## config.mk

```make
export PLATFORM = asap7
export DESIGN_NAME = pe_sequencer
export DESIGN_NICKNAME = d
export VERILOG_FILES = /design/src/rtl/pe_pkg.sv /design/src/rtl/pe_ctrl_decode.sv /design/src/rtl/pe_sequencer.sv
export SDC_FILE = /design/constraint.sdc
export NUM_CORES = 1
export LEC_CHECK = 0
export ABC_AREA = 1
export BUFFER_PORTS_ARGS = -buffer_cell BUFx2_ASAP7_75t_R
export CAP_MARGIN = 0
export CORE_ASPECT_RATIO = 1.1
export CORE_MARGIN = 2.5
export CORE_UTILIZATION = 60
export CORNER = BC
export CTS_CLUSTER_SIZE = 30
export DETAILED_ROUTE_END_ITERATION = 10
export GPL_TIMING_DRIVEN = 0
export PLACE_DENSITY = 0.85
export SYNTH_ARGS = -nofsm -noshare
export SYNTH_HDL_FRONTEND = slang
export SYNTH_HIERARCHICAL = 1
export SYNTH_MINIMUM_KEEP_SIZE = 0
export SYNTH_SLANG_ARGS = --single-unit
```

## constraint.sdc

```tcl
# times in ps, capacitances in fF
create_clock -name clk -period 388 [get_ports clk]
set_input_delay 38.8 -clock clk [delete_from_list [all_inputs] [get_ports clk]]
set_output_delay 38.8 -clock clk [all_outputs]
set_load 10 [all_outputs]
```

## src/rtl/pe_pkg.sv

```systemverilog
// Shared constants for the GF(3^97) processing element and its control sequencers.
// Control word bit 10 is c0 and bit 0 is c10.
package pe_pkg;

   localparam int unsigned CTRL_W = 11;

   localparam logic [CTRL_W-1:0] CW_IDLE  = 11'h000;
   localparam logic [CTRL_W-1:0] CW_LOAD  = 11'h7C0;
   localparam logic [CTRL_W-1:0] CW_MITER = 11'h03F;
   localparam logic [CTRL_W-1:0] CW_CSTEP = 11'h280;
   localparam logic [CTRL_W-1:0] CW_CLAST = 11'h281;

   localparam logic OP_MULT = 1'b0;
   localparam logic OP_CUBE = 1'b1;

   typedef logic [2:0] state_t;

   localparam state_t ST_IDLE = 3'd0;
   localparam state_t ST_LOAD = 3'd1;
   localparam state_t ST_MULT = 3'd2;
   localparam state_t ST_CUBE = 3'd3;
   localparam state_t ST_DONE = 3'd4;

endpackage

```

## src/rtl/pe_ctrl_decode.sv

```systemverilog
// Purely combinational decode of sequencer state and counter into the PE control word.
// i_last is the counter value of the final cube step (n-1).
module pe_ctrl_decode
   import pe_pkg::*;
#(
   parameter int unsigned CNT_W = 6
) (
   input  logic [2:0]        i_state,
   input  logic [CNT_W-1:0]  i_cnt,
   input  logic [CNT_W-1:0]  i_last,
   output logic [CTRL_W-1:0] o_ctrl
);

   always_comb begin
      o_ctrl = CW_IDLE;
      case (i_state)
         ST_LOAD: o_ctrl = CW_LOAD;
         ST_MULT: o_ctrl = CW_MITER;
         ST_CUBE: o_ctrl = (i_cnt == i_last) ? CW_CLAST : CW_CSTEP;
         default: o_ctrl = CW_IDLE;
      endcase
   end

endmodule

```

## src/rtl/pe_sequencer.sv

```systemverilog
// Start/done initiator for the GF(3^97) PE: runs one multiply or an n-fold cube,
// driving the control word each cycle and pulsing done in the single result-valid cycle.
module pe_sequencer
   import pe_pkg::*;
#(
   parameter int unsigned MULT_ITERS = 33,
   parameter int unsigned CNT_W      = 6
) (
   input  logic              clk,
   input  logic              reset,
   input  logic              start,
   input  logic              op,
   input  logic [5:0]        cube_n,
   output logic              busy,
   output logic              done,
   output logic [CTRL_W-1:0] ctrl
);

   state_t           r_state;
   logic [CNT_W-1:0] r_cnt;
   logic [CNT_W-1:0] r_last;
   logic             r_op;

   logic             w_mult_end;
   logic             w_cube_end;
   logic [CNT_W-1:0] w_last_in;

   assign w_mult_end = (r_cnt == CNT_W'(MULT_ITERS - 1));
   assign w_cube_end = (r_cnt == r_last);
   // A cube count of 0 runs as a single step, so the final counter value is 0 too.
   assign w_last_in  = (cube_n == 6'd0) ? '0 : CNT_W'(cube_n - 6'd1);

   always_ff @(posedge clk or posedge reset) begin
      if (reset) begin
         r_state <= ST_IDLE;
         r_cnt   <= '0;
         r_last  <= '0;
         r_op    <= OP_MULT;
      end else begin
         case (r_state)
            ST_IDLE: begin
               if (start) begin
                  r_op    <= op;
                  r_last  <= w_last_in;
                  r_state <= ST_LOAD;
               end
            end
            ST_LOAD: begin
               r_cnt   <= '0;
               r_state <= (r_op == OP_CUBE) ? ST_CUBE : ST_MULT;
            end
            ST_MULT: begin
               if (w_mult_end) begin
                  r_cnt   <= '0;
                  r_state <= ST_DONE;
               end else begin
                  r_cnt <= r_cnt + 1'b1;
               end
            end
            ST_CUBE: begin
               if (w_cube_end) begin
                  r_cnt   <= '0;
                  r_state <= ST_DONE;
               end else begin
                  r_cnt <= r_cnt + 1'b1;
               end
            end
            default: r_state <= ST_IDLE;
         endcase
      end
   end

   assign busy = (r_state != ST_IDLE);
   assign done = (r_state == ST_DONE);

   pe_ctrl_decode #(
      .CNT_W (CNT_W)
   ) u_decode (
      .i_state (r_state),
      .i_cnt   (r_cnt),
      .i_last  (r_last),
      .o_ctrl  (ctrl)
   );

endmodule

```

# After elaboration in Yosys (flattened, before gate mapping)
# Index checks and enable logic that the tools add are counted.
[classes]
addsub = 2
eq_ne = 9
n_mux = 11
n_reduce_logical = 6
[ops]
columns = ["operator", "n"]
rows = [
  ["$pmux 11 s3", 1],
  ["$mux 6", 3],
  ["$pmux 6 s3", 1],
  ["$pmux 3 s4", 1],
  ["$mux 3", 3],
  ["$add 6x1->6 const B", 1],
  ["$eq 3x2->1 const B", 2],
  ["$eq 6x6->1", 1],
  ["$eq 6x6->1 const B", 1],
  ["$logic_not 6->1", 1],
  ["$ne 2x2->1 const B", 3],
  ["$reduce_bool 3->1", 2],
  ["$sub 6x1->6 const B", 1],
  ["$eq 3x1->1 const B", 1],
  ["$eq 3x3->1 const B", 1],
  ["$logic_not 3->1", 1],
  ["$reduce_and 3->1", 1],
  ["$mux 1", 2],
  ["$reduce_and 2->1", 1],
]
[word_totals]
reg_bits = 16
inputBits = 10
out_inout_bits = 13
word_cells = 32

# Depth between registers and ports, before layout
# Gate-level depths: netlist (run 1).
[logic_depth]
word_depth = 3
ltp_mapped = 7

# Cells and area by module
# Netlist (run 1), hierarchy kept.
[by_module_without_submodules]
columns = ["mod", "n_inst", "cells_per_inst", "area_per_inst_um2", "seq_area_each_um2"]
rows = [
  ["pe_sequencer", 1, 121, 16.636, 6.065],
  ["pe_ctrl_decode", 1, 25, 2.697, 0.000],
]

# Worst setup path before layout (run 1)
# Ideal clock, no wire load.
[synth_path]
kind = "reg-to-output"
startpoint = "register r_state[1]"
endpoint = "output ctrl[10]"
arrival_time_ps = 171.1
required_ps = 349.2
path_slack_ps = 178.1
stages_incl_launch_ff = 5
path_buffers = 1
cell_sequence = "DFFASRHQNx1 INVx1 INVx1 AND3x1 BUFx2"
[synth_via]
elab_chain_cells = 2
elab_cells_between_ends = 4
cone_classes = "eq/ne (3); mux (1)"
[synth_lines]
columns = ["item", "line_no", "source"]
rows = [
  ["start: declaration", "pe_sequencer.sv:19", "state_t r_state;"],
  ["start signal: assignment", "pe_sequencer.sv:50", "r_state <= (r_op == OP_CUBE) ? ST_CUBE : ST_MULT;"],
  ["$eq 3x2->1 / $eq 3x1->1 (equally long branches)", "pe_ctrl_decode.sv:16", "case (i_state)"],
  ["$pmux 11 s3 *", "pe_ctrl_decode.sv:16", ""],
  ["end: declaration", "pe_sequencer.sv:16", "output logic [CTRL_W-1:0] ctrl"],
]
# Every way passes the cells marked *; elsewhere a longest branch is shown, timed or not.

# Worst setup path in the final report (run 1)
[layout_path]
startpoint = "register r_state[1]"
endpoint = "output ctrl[0]"
# The elaborated chain is that of the path after synthesis.

==> results of run 1 <==
-- cell families after synthesis --
logic type	share of synthesized area [%]
simple gates	25.11
flops	31.37
compound gates	16.67
other cells	0.2262
buf+inv	11.16
xor+xnor	15.46
-- sequential cells by signal (all words and copies together), names as in the netlist --
register  count
r_cnt         6
r_last        6
r_op          1
r_state       3
-- placed cells by master (no fill, tap or decap), types with 5 or more instances in the layout --
| cell type | synthesis | layout |
|---|---|---|
| AO21x1 | 5 | 5 |
| TIEHIx1 | 1 | 16 |
| XOR2x1 | 7 | 7 |
| NOR2x1 | 11 | 11 |
| NAND2x1 | 14 | 14 |
| OAI21x1 | 11 | 11 |
| DFFASRHQNx1 | 16 | 16 |
| XNOR2x2 | 7 | 7 |
| BUFx2 | 7 | 32 |
| INVx1 | 20 | 20 |
-- report_power, final --
group | internal [mW] | switching, mW | total, mW
logic | 0.182 | 0.259 | 0.441
clock network | 0.0220 | 0.0206 | 0.0426
registers | 0.0925 | 0.0347 | 0.127
total | 0.296 | 0.314 | 0.610
-- worst max-delay path: stages, from the launching register on --
cell	delay, ps
DFFASRHQNx1	65
INVx1	23
NAND2x2	18
NOR2x1	12
NAND2x1	11
OAI21x1	7
BUFx2	25
-- synthesized netlist by cell type, drive strengths merged --
| library cell | n | area, um^2 |
|---|---|---|
| AOI21 | 2 | 0.2333 |
| OA211 | 1 | 0.1166 |
| AND4 | 2 | 0.2041 |
| AND3 | 5 | 0.5540 |
| OAI21 | 11 | 1.283 |
| OR3 | 1 | 0.08748 |
| NOR2 | 15 | 1.545 |
| AO22 | 1 | 0.1312 |
| OAI22 | 4 | 0.5832 |
| XOR2 | 11 | 1.866 |
| AO31 | 1 | 0.2333 |
| OR4 | 2 | 0.2041 |
| NAND3 | 1 | 0.1604 |
| OR2 | 1 | 0.08748 |
| NAND2 | 16 | 1.516 |
| BUF | 9 | 0.8019 |
| DFFASRHQN | 16 | 6.065 |
| AND2 | 5 | 0.4957 |
| XNOR2 | 7 | 1.123 |
| AO21 | 6 | 0.5395 |
| TIEHI | 1 | 0.04374 |
| INV | 27 | 1.356 |
| OA21 | 1 | 0.1021 |
-- how the worst max path moves through the flow --
stage          startpoint  slack, ps        to  depth (start not counted)
2_1_floorplan  r_state[1]        178  ctrl[10]                          4
3_3_place_gp   r_state[1]        193   ctrl[0]                          6
3_5_place_dp   r_state[1]        191   ctrl[0]                          6
4_1_cts        r_state[1]        153   ctrl[0]                          6
5_1_grt        r_state[1]        146   ctrl[0]                          6
6_report       r_state[1]        153   ctrl[0]                          6
-- layout make-up --
class / instances / area share [%]
multi-input cells: 93 / 47.68
flip-flops and latches: 16 / 26.13
repair buffers: 22 / 6.910
inverters: 27 / 5.842
well taps: 42 / 5.276
plain buffers: 9 / 3.455
tie cells: 16 / 3.015
clock buffers: 4 / 1.696
-- routing by layer --
layer  part of all wire (%)  vias up  track usage, %
M1                        -      503               -
M2                       35      700           7.545
M3                       53       62           8.449
M4                      8.0        9           1.081
M5                      3.2        0           1.502
M6                        0        0               0
M7                        0        -               0
==> run summary, run 1 <==
Final WS setup: 152.7 ps
Worst Setup Start Kind: flop
CP endpoint kind: output port
# rows: 21
vias in the first global route: 1,270
hold path depth: 3
CTS Buffer Depth: 2
Reg clk slew, reported paths: 22 ps
Inst Count DP: 225
Fin Setup TNS: 0 ps
crit path max fanout: 7
first-pass GRT wire length: 588 um
die area: 114.0 um^2
M3 wire len: 185 um
drt pass-1 iters: 2
reg2reg path depth: 5
post-route ant nets: 0
M2 WL: 123 um
Nets: 198
hold-fix buffers at CTS: 0
Tightest Pin Transition: 99.66 ps
Pwr per Cell Area: 26,300 mW/mm^2
Core ar.: 30.31 um^2
Syn Std Cell Area: 19.33 um^2
H-tree Lvls: 1
GPL Wtd Cong: 0.5074
FF-to-FF End: r_cnt[1]
status: finished clean
Yosys reg bits: 16
Routed WL: 348 um
starting DRC count in detailed routing: 32
vias after detailed routing: 1,274
fin cells: 229
utilization after layout: 76.58%
Post-route DRC: 0
Worst-Skew Late Latency: 33 ps
leak pwr: 12.58 nW
Reg2Reg Setup Slack: 220 ps
Crit Path Class: reg2out
chip height: 10.95 um
arrival time worst endpoint: 197 ps
Layout area overhead: 20.06%
share of layout cells above drive strength 1: 37.43%
register area share after synthesis: 31.37%
pin count of the biggest net entering global routing: 17
Required @ worst endpoint: 349 ps
Setup WS pre-CTS: 191.0 ps
crit path time final: 235.3 ps
vias per inst: 5.563
boundary pin count: 23
Port Buf Inserts: 22
post-cts resize count: 0
CTS sink count: 16
Setup violations, final: 0
worst min-delay path class: in2reg
final period utilization: 60.65%
Diodes inserted: 0
TritonCTS buffer count: 3
skew final: 2.650 ps
RSZ-0062 raised after global routing: false
worst IR drop on VDD: 13,890 uV
Maximum Capacitance Violations: 0
Total Routing Usage GR: 3.860%
CTS tree: done
register area: 6.065 um^2
M4 wire len: 28 um
post-CTS setup buffer count: 0
Worst Hold Launch: cube_n[0]
Hold Slack: 23.97 ps
worst r2r src: r_state[2]
Hold Vio Cnt, Final: 0
Starting Density: 63.78%
grt ovf: 0
synthesized area per cell: 0.1324 um^2
highest clock rate: 4250 MHz
root buf cell: BUFx2
Gate Count Post-Synth: 146
fillers: 166
Routed wire per std cell: 1.520 um
post-DP HPWL: 302.9 um
Synth cell types: 33
Ys Warns: 33
area occupied by multi-input gates: 11.07 um^2
dpl cell area: 22.82 um^2
Overall Power: 0.6104 mW
final instance area: 23.21 um^2
die width: 10.41 um
fin. max-slew vios: 0
hold endpoint: r_last[0]
Max transition margin: 68.86%
Power figures use the tool's default switching activity.
==> inputs of run 2 (changes only) <==
--- a/config.mk
+++ b/config.mk
@@ -10,12 +10,12 @@
 export CAP_MARGIN = 0
 export CORE_ASPECT_RATIO = 1.1
 export CORE_MARGIN = 2.5
-export CORE_UTILIZATION = 60
+export CORE_UTILIZATION = 51
 export CORNER = BC
 export CTS_CLUSTER_SIZE = 30
 export DETAILED_ROUTE_END_ITERATION = 10
 export GPL_TIMING_DRIVEN = 0
-export PLACE_DENSITY = 0.85
+export PLACE_DENSITY = 0.77
 export SYNTH_ARGS = -nofsm -noshare
 export SYNTH_HDL_FRONTEND = slang
 export SYNTH_HIERARCHICAL = 1
==> constraint.sdc (replaced) <==
# times in ps, capacitances in fF
create_clock -name clk -period 200 [get_ports clk]
set_input_delay 20 -clock clk [delete_from_list [all_inputs] [get_ports clk]]
set_output_delay 20 -clock clk [all_outputs]
set_load 10 [all_outputs]
==> run 2 against run 1 <==
Register-to-register slack got worse by 190 ps. Final cell count increased by 7.0%. First-iteration DRC count decreased by 59%. Highest routed layer unchanged. Critical path type unchanged. Flip-flop and latch count unchanged. Global-route usage decreased by 0.20 points. Largest power group unchanged.
==> run summary, run 2 (synthesis results as in run 1) <==
Worst Setup Start Kind: flop
Max transition margin: 68.86% (about the same)
drt pass-1 iters: 2 (unchanged)
arrival time worst endpoint: 173 ps (-23 ps)
Layout area overhead: 27.38%
Worst-Skew Late Latency: 33 ps (about the same)
first-pass GRT wire length: 589 um (+0.17%)
# rows: 23 (+9.5%)
Diodes inserted: 0 (unchanged)
grt ovf: 0 (unchanged)
die width: 10.87 um (+4.4%)
reg2reg path depth: 6 (+1)
Maximum Capacitance Violations: 0 (unchanged)
Crit Path Class: reg2out
H-tree Lvls: 1 (unchanged)
Fin Setup TNS: 0 ps (unchanged)
starting DRC count in detailed routing: 13 (-59%)
Setup violations, final: 0 (unchanged)
Hold Vio Cnt, Final: 0 (unchanged)
CP endpoint kind: output port
M2 Use GR: 5.797% (-1.7 points)
status: finished clean
Starting Density: 53.38% (-10 points)
most frequent cells in the layout: BUFx2 (25), INVx1 (20), DFFASRHQNx1 (16), TIEHIx1 (16), BUFx3 (15)
fin. max-slew vios: 0 (unchanged)
CTS Buffer Depth: 2 (unchanged)
pin count of the biggest net entering global routing: 17 (unchanged)
Routed wire per std cell: 1.498 um (-1.4%)
hold path depth: 3 (unchanged)
Required @ worst endpoint: 180 ps (-169 ps)
Reg clk slew, reported paths: 21 ps (about the same)
Routed WL: 367 um (+5.5%)
CTS sink count: 16 (unchanged)
Total Routing Usage GR: 3.658% (-0.20 points)
worst min-delay path class: in2reg
grt peak-use layer: M3
Nets: 210 (+6.1%)
vias after detailed routing: 1,309 (+2.7%)
vias in the first global route: 1,288 (+1.4%)
Post-route DRC: 0 (unchanged)
M3 GRT Util: 8.969% (+0.52 points)
crit path time final: 193.1 ps
Port Buf Inserts: 22 (unchanged)
CTS tree: done
skew final: 2.341 ps (-0.3084 ps)
M4 Use GR: 1.104% (+0.024 points)
post-route ant nets: 0 (unchanged)
die area: 124.5 um^2 (+9.2%)
TritonCTS buffer count: 3 (unchanged)
share of layout cells above drive strength 1: 41.21% (+3.8 points)
highest clock rate: 5178 MHz
hold-fix buffers at CTS: 0 (unchanged)
post-DP HPWL: 303.1 um (about the same)
leak pwr: 14.09 nW (+12%)
Tightest Pin Transition: 99.63 ps (-0.03000 ps)
worst IR drop on VDD: 25,230 uV (+82%)
vias per inst: 5.343 (-4.0%)
root buf cell: BUFx2
boundary pin count: 23 (unchanged)
largest registers: r_cnt (6), r_last (6), r_state (3)
Core ar.: 36.22 um^2 (+19%)
Pwr per Cell Area: 51,080 mW/mm^2 (+94%)
GPL Wtd Cong: 0.4588 (-9.6%)
Hold Slack: 5.027 ps (-18.94 ps)
crit path max fanout: 6 (-1)
chip height: 11.46 um (+4.6%)
commonest non-fill, non-tap cell in the layout: BUFx2
final period utilization: 96.57%
## run 2: layout make-up
type	count	area, um^2
Buffer	9	0.8019
Clock buffer	4	0.3937
Fill cell	185	11.59
Inverter	27	1.356
Multi-Input combinational cell	93	11.07
Sequential cell	16	6.065
Tap cell	46	1.341
Tie cell	16	0.6998
Timing Repair Buffer	34	2.901
## run 2: stage by stage
stage / setup WS, ps / power [mW] / instance area (um^2) / cells / util (%)
5_1_grt: -0.1062 / 1.300 / 24.63 / 245 / 68.00
4_1_cts: 0.2824 / 1.216 / 23.95 / 240 / 66.14
3_3_place_gp: 21.68 / 1.098 / 22.93 / 229 / 63.33
2_1_floorplan: 8.924 / 0.9988 / 19.99 / 161 / -
3_5_place_dp: 20.66 / 1.109 / 22.93 / 229 / 63.33
6_report: 6.866 / 1.258 / 24.63 / 245 / 68.00
## run 2: path summary, 6_finish.rpt
kind | endpoint | slack, ps | start
worst max-delay path | ctrl[3] | 7 | r_state[2]
worst min register to register | r_last[3] | 46 | r_last[3]
max in group asynchronous | r_last[0] | 176 | reset
worst min-delay path | r_last[3] | 5 | cube_n[5]
worst max register to register | r_last[3] | 32 | r_state[2]
min in group asynchronous | r_cnt[4] | 7 | reset
## run 2: repair_timing
| action | in CTS | in global routing |
|---|---|---|
| cloned | 0 | 0 |
| pin swaps | 0 | 1 |
| hold endpoints to repair | 0 | 0 |
| resized for setup | 1 | 11 |
| setup buffers | 7 | 5 |
| setup endpoints to repair | 10 | 7 |
## run 2: power breakdown
group,switching [mW],internal [mW],total (mW)
Clock,0.0403,0.0427,0.0830
Combinational,0.541,0.412,0.953
Sequential,0.0426,0.179,0.222
## run 2: per-layer routing
metal,vias up,part of all wire (%),wire (um)
M2,717,31,114
M1,529,-,-
M4,19,5.4,20
M7,-,0,0
M5,0,4.4,16
M6,0,0,0
M3,44,59,215
## run 2: worst max-delay path: stages (launching register included)
cell         delay [ps]
DFFASRHQNx1          56
INVx5                12
INVx3                 8
NAND2x2              11
NOR2x2               13
BUFx2                17
BUFx3                20
==> inputs of run 3 (changes only) <==
==> constraint.sdc (replaced) <==
# times in ps, capacitances in fF
create_clock -name clk -period 175 [get_ports clk]
set_input_delay 17.5 -clock clk [delete_from_list [all_inputs] [get_ports clk]]
set_output_delay 17.5 -clock clk [all_outputs]
set_load 10 [all_outputs]
==> run 3 against run 2 <==
The run now ends with negative setup slack unresolved. Sequential power up 11%. Via count is 2.8% higher. Combinational power is 28% higher. Final area grew 6.0%. First-iteration DRC count rose by 92%. Non-clock buffer count rose by 8. Clock-buffer cell count is the same. Critical path type unchanged. Largest cell class unchanged.
==> run summary, run 3 (synthesis results as in run 1) <==
Layout area overhead: 35.07%
crit path max fanout: 6 (unchanged)
FF-to-FF End: r_state[0]
Worst Setup Start Kind: flop
pin count of the biggest net entering global routing: 17 (unchanged)
first-pass GRT wire length: 627 um (+6.5%)
RSZ-0062 raised after global routing: true
M2 WL: 128 um (+12%)
fin cells: 253 (+3.3%)
skew final: 2.371 ps (+0.02928 ps)
Reg clk slew, reported paths: 22 ps (about the same)
top routing layer in use: M5
Core ar.: 36.22 um^2 (unchanged)
Nets: 218 (+3.8%)
max incr delay on CP: 56 ps (about the same)
Routed WL: 387 um (+5.4%)
post-DP HPWL: 299.9 um (-1.1%)
highest clock rate: 5427 MHz
boundary pin count: 23 (unchanged)
drt pass-1 iters: 2 (unchanged)
Max transition margin: 68.98% (+0.11 points)
Tightest Pin Transition: 99.27 ps (-0.3665 ps)
Port Buf Inserts: 22 (unchanged)
Critical-path top delay cell: DFFASRHQNx1
Required @ worst endpoint: 158 ps (-22 ps)
grt ovf: 0 (unchanged)
Worst-Skew Late Latency: 33 ps (about the same)
Reg2Reg Setup Slack: 2 ps (-30 ps)
dpl cell area: 22.96 um^2 (+0.13%)
hold path depth: 3 (unchanged)
Clock power frac: 6.0% (-0.6 points)
M4 wire len: 21 um (+5.0%)
# rows: 23 (unchanged)
Post-route DRC: 0 (unchanged)
worst r2r src: r_cnt[0]
post-route ant nets: 0 (unchanged)
Routed wire per std cell: 1.530 um (+2.1%)
vias per inst: 5.316 (-0.50%)
Starting Density: 53.38% (unchanged)
chip height: 11.46 um (unchanged)
crit path time final: 184.3 ps
Fin Setup TNS: -43.45 ps (-43.45 ps)
Total Routing Usage GR: 3.898% (+0.24 points)
Sequential Power Share: 15.7% (-1.9 points)
most frequent cells in the layout: BUFx3 (22), BUFx2 (19), DFFASRHQNx1 (16), TIEHIx1 (16)
Worst Hold Launch: cube_n[0]
worst IR drop on VDD: 36,770 uV (+46%)
share of layout cells above drive strength 1: 46.86% (+5.7 points)
failing checks: negative setup slack
H-tree Lvls: 1 (unchanged)
cell chain of the critical path: INVx5 > INVx4 > NAND2x2 > NOR2x2 > INVx2 > OAI21x1 > BUFx6f
Maximum Capacitance Violations: 0 (unchanged)
Final WS setup: -9.256 ps (-16.12 ps)
Pwr per Cell Area: 59,900 mW/mm^2 (+17%)
register area: 6.065 um^2 (unchanged)
worst min-delay path class: in2reg
leak pwr: 15.81 nW (+12%)
starting DRC count in detailed routing: 25 (+12)
Buf+Inv Stages, Crit Path: 4 (unchanged)
arrival time worst endpoint: 167 ps (-6 ps)
die width: 10.87 um (unchanged)
largest registers: r_cnt (6), r_last (6), r_state (3)
area occupied by multi-input gates: 11.08 um^2 (+0.13%)
Diodes inserted: 0 (unchanged)
CTS Buffer Depth: 2 (unchanged)
hold endpoint: r_last[0]
CTS tree: done
fin. max-slew vios: 0 (unchanged)
vias in the first global route: 1,341 (+4.1%)
hold-fix buffers at CTS: 0 (unchanged)
status: finished, violations left
TritonCTS buffer count: 3 (unchanged)
CTS sink count: 16 (unchanged)
fillers: 161 (-13%)
commonest non-fill, non-tap cell in the layout: BUFx3
Crit path max-delay family: flip-flops
Crit Path Class: reg2out
NetSw: 0.7473 mW (+20%)
reg2reg path depth: 7 (+1)
Hold Vio Cnt, Final: 0 (unchanged)
die area: 124.5 um^2 (unchanged)
M3 wire len: 220 um (+2.3%)
final period utilization: 105.3%
CP endpoint kind: output port
Gate power share: 78.3% (+2.5 points)
GPL Wtd Cong: 0.4629 (+0.89%)
Int Pwr: 0.8167 mW (+29%)
Inst Count DP: 229 (unchanged)
final instance area: 26.11 um^2 (+6.0%)
vias after detailed routing: 1,345 (+2.8%)
root buf cell: BUFx2
switching part of the total power: 47.78% (-1.8 points)
Setup violations, final: 8 (+8)
run 3: cell count changes in the layout (fill, tap and decap cells not counted), sizes merged:
cell and delta:
BUF +8
run 3: worst min-delay path, cell delays in order:
cell,delay [ps]
BUFx2,12
OR2x2,14
OAI22x1,5
run 3: layout make-up:
cell class	count	share of cell area [%]
buffer	9	3.183
clock buffer	4	1.508
inverter	27	5.918
multi-input combinational	93	42.43
sequential	16	23.23
tap	46	5.137
tie	16	2.680
timing repair buffer	42	15.91
run 3: through the flow:
| step | hold slack, ps | worst slack [ps] | util (%) | total power, mW |
|---|---|---|---|---|
| after global placement | 39.84 | -0.2232 | 63.41 | 1.258 |
| after global routing | 2.201 | -15.21 | 72.10 | 1.613 |
| after detailed placement | 40.32 | -2.122 | 63.41 | 1.270 |
| after floorplan | 23.40 | 3.915 | - | 1.144 |
| final | 2.499 | -9.256 | 72.10 | 1.564 |
| after CTS | 2.335 | -7.850 | 71.14 | 1.538 |
run 3: power by group through the flow:
stage | sequential, mW | combinational [mW] | clock, mW
2_1_floorplan | 0.278 | 0.866 | 0
3_3_place_gp | 0.286 | 0.972 | 0
3_5_place_dp | 0.288 | 0.982 | 0
4_1_cts | 0.245 | 1.20 | 0.0947
5_1_grt | 0.250 | 1.26 | 0.0987
6_report | 0.246 | 1.22 | 0.0940
run 3: worst max path at each step:
stage	from	to	depth (start not counted)
CTS	r_state[2]	ctrl[0]	7
floorplan	r_state[2]	ctrl[0]	6
global route	r_state[2]	ctrl[0]	7
detailed placement	r_cnt[1]	ctrl[0]	6
global placement	r_cnt[1]	ctrl[0]	6
finish	r_state[2]	ctrl[0]	7
run 3: repair_timing:
action / 4_1_cts / 5_1_grt
setup endpoints to repair: 13 / 19
gates resized for setup: 39 / 8
cloned: 0 / 0
pin swaps: 3 / 4
hold endpoints to repair: 0 / 0
setup buffers: 18 / 3
run 3: metal layers:
layer,track usage [%],up-vias
M1,-,542
M5,1.732,0
M2,6.729,727
M6,0,0
M3,9.256,59
M7,0,-
M4,0.9151,17
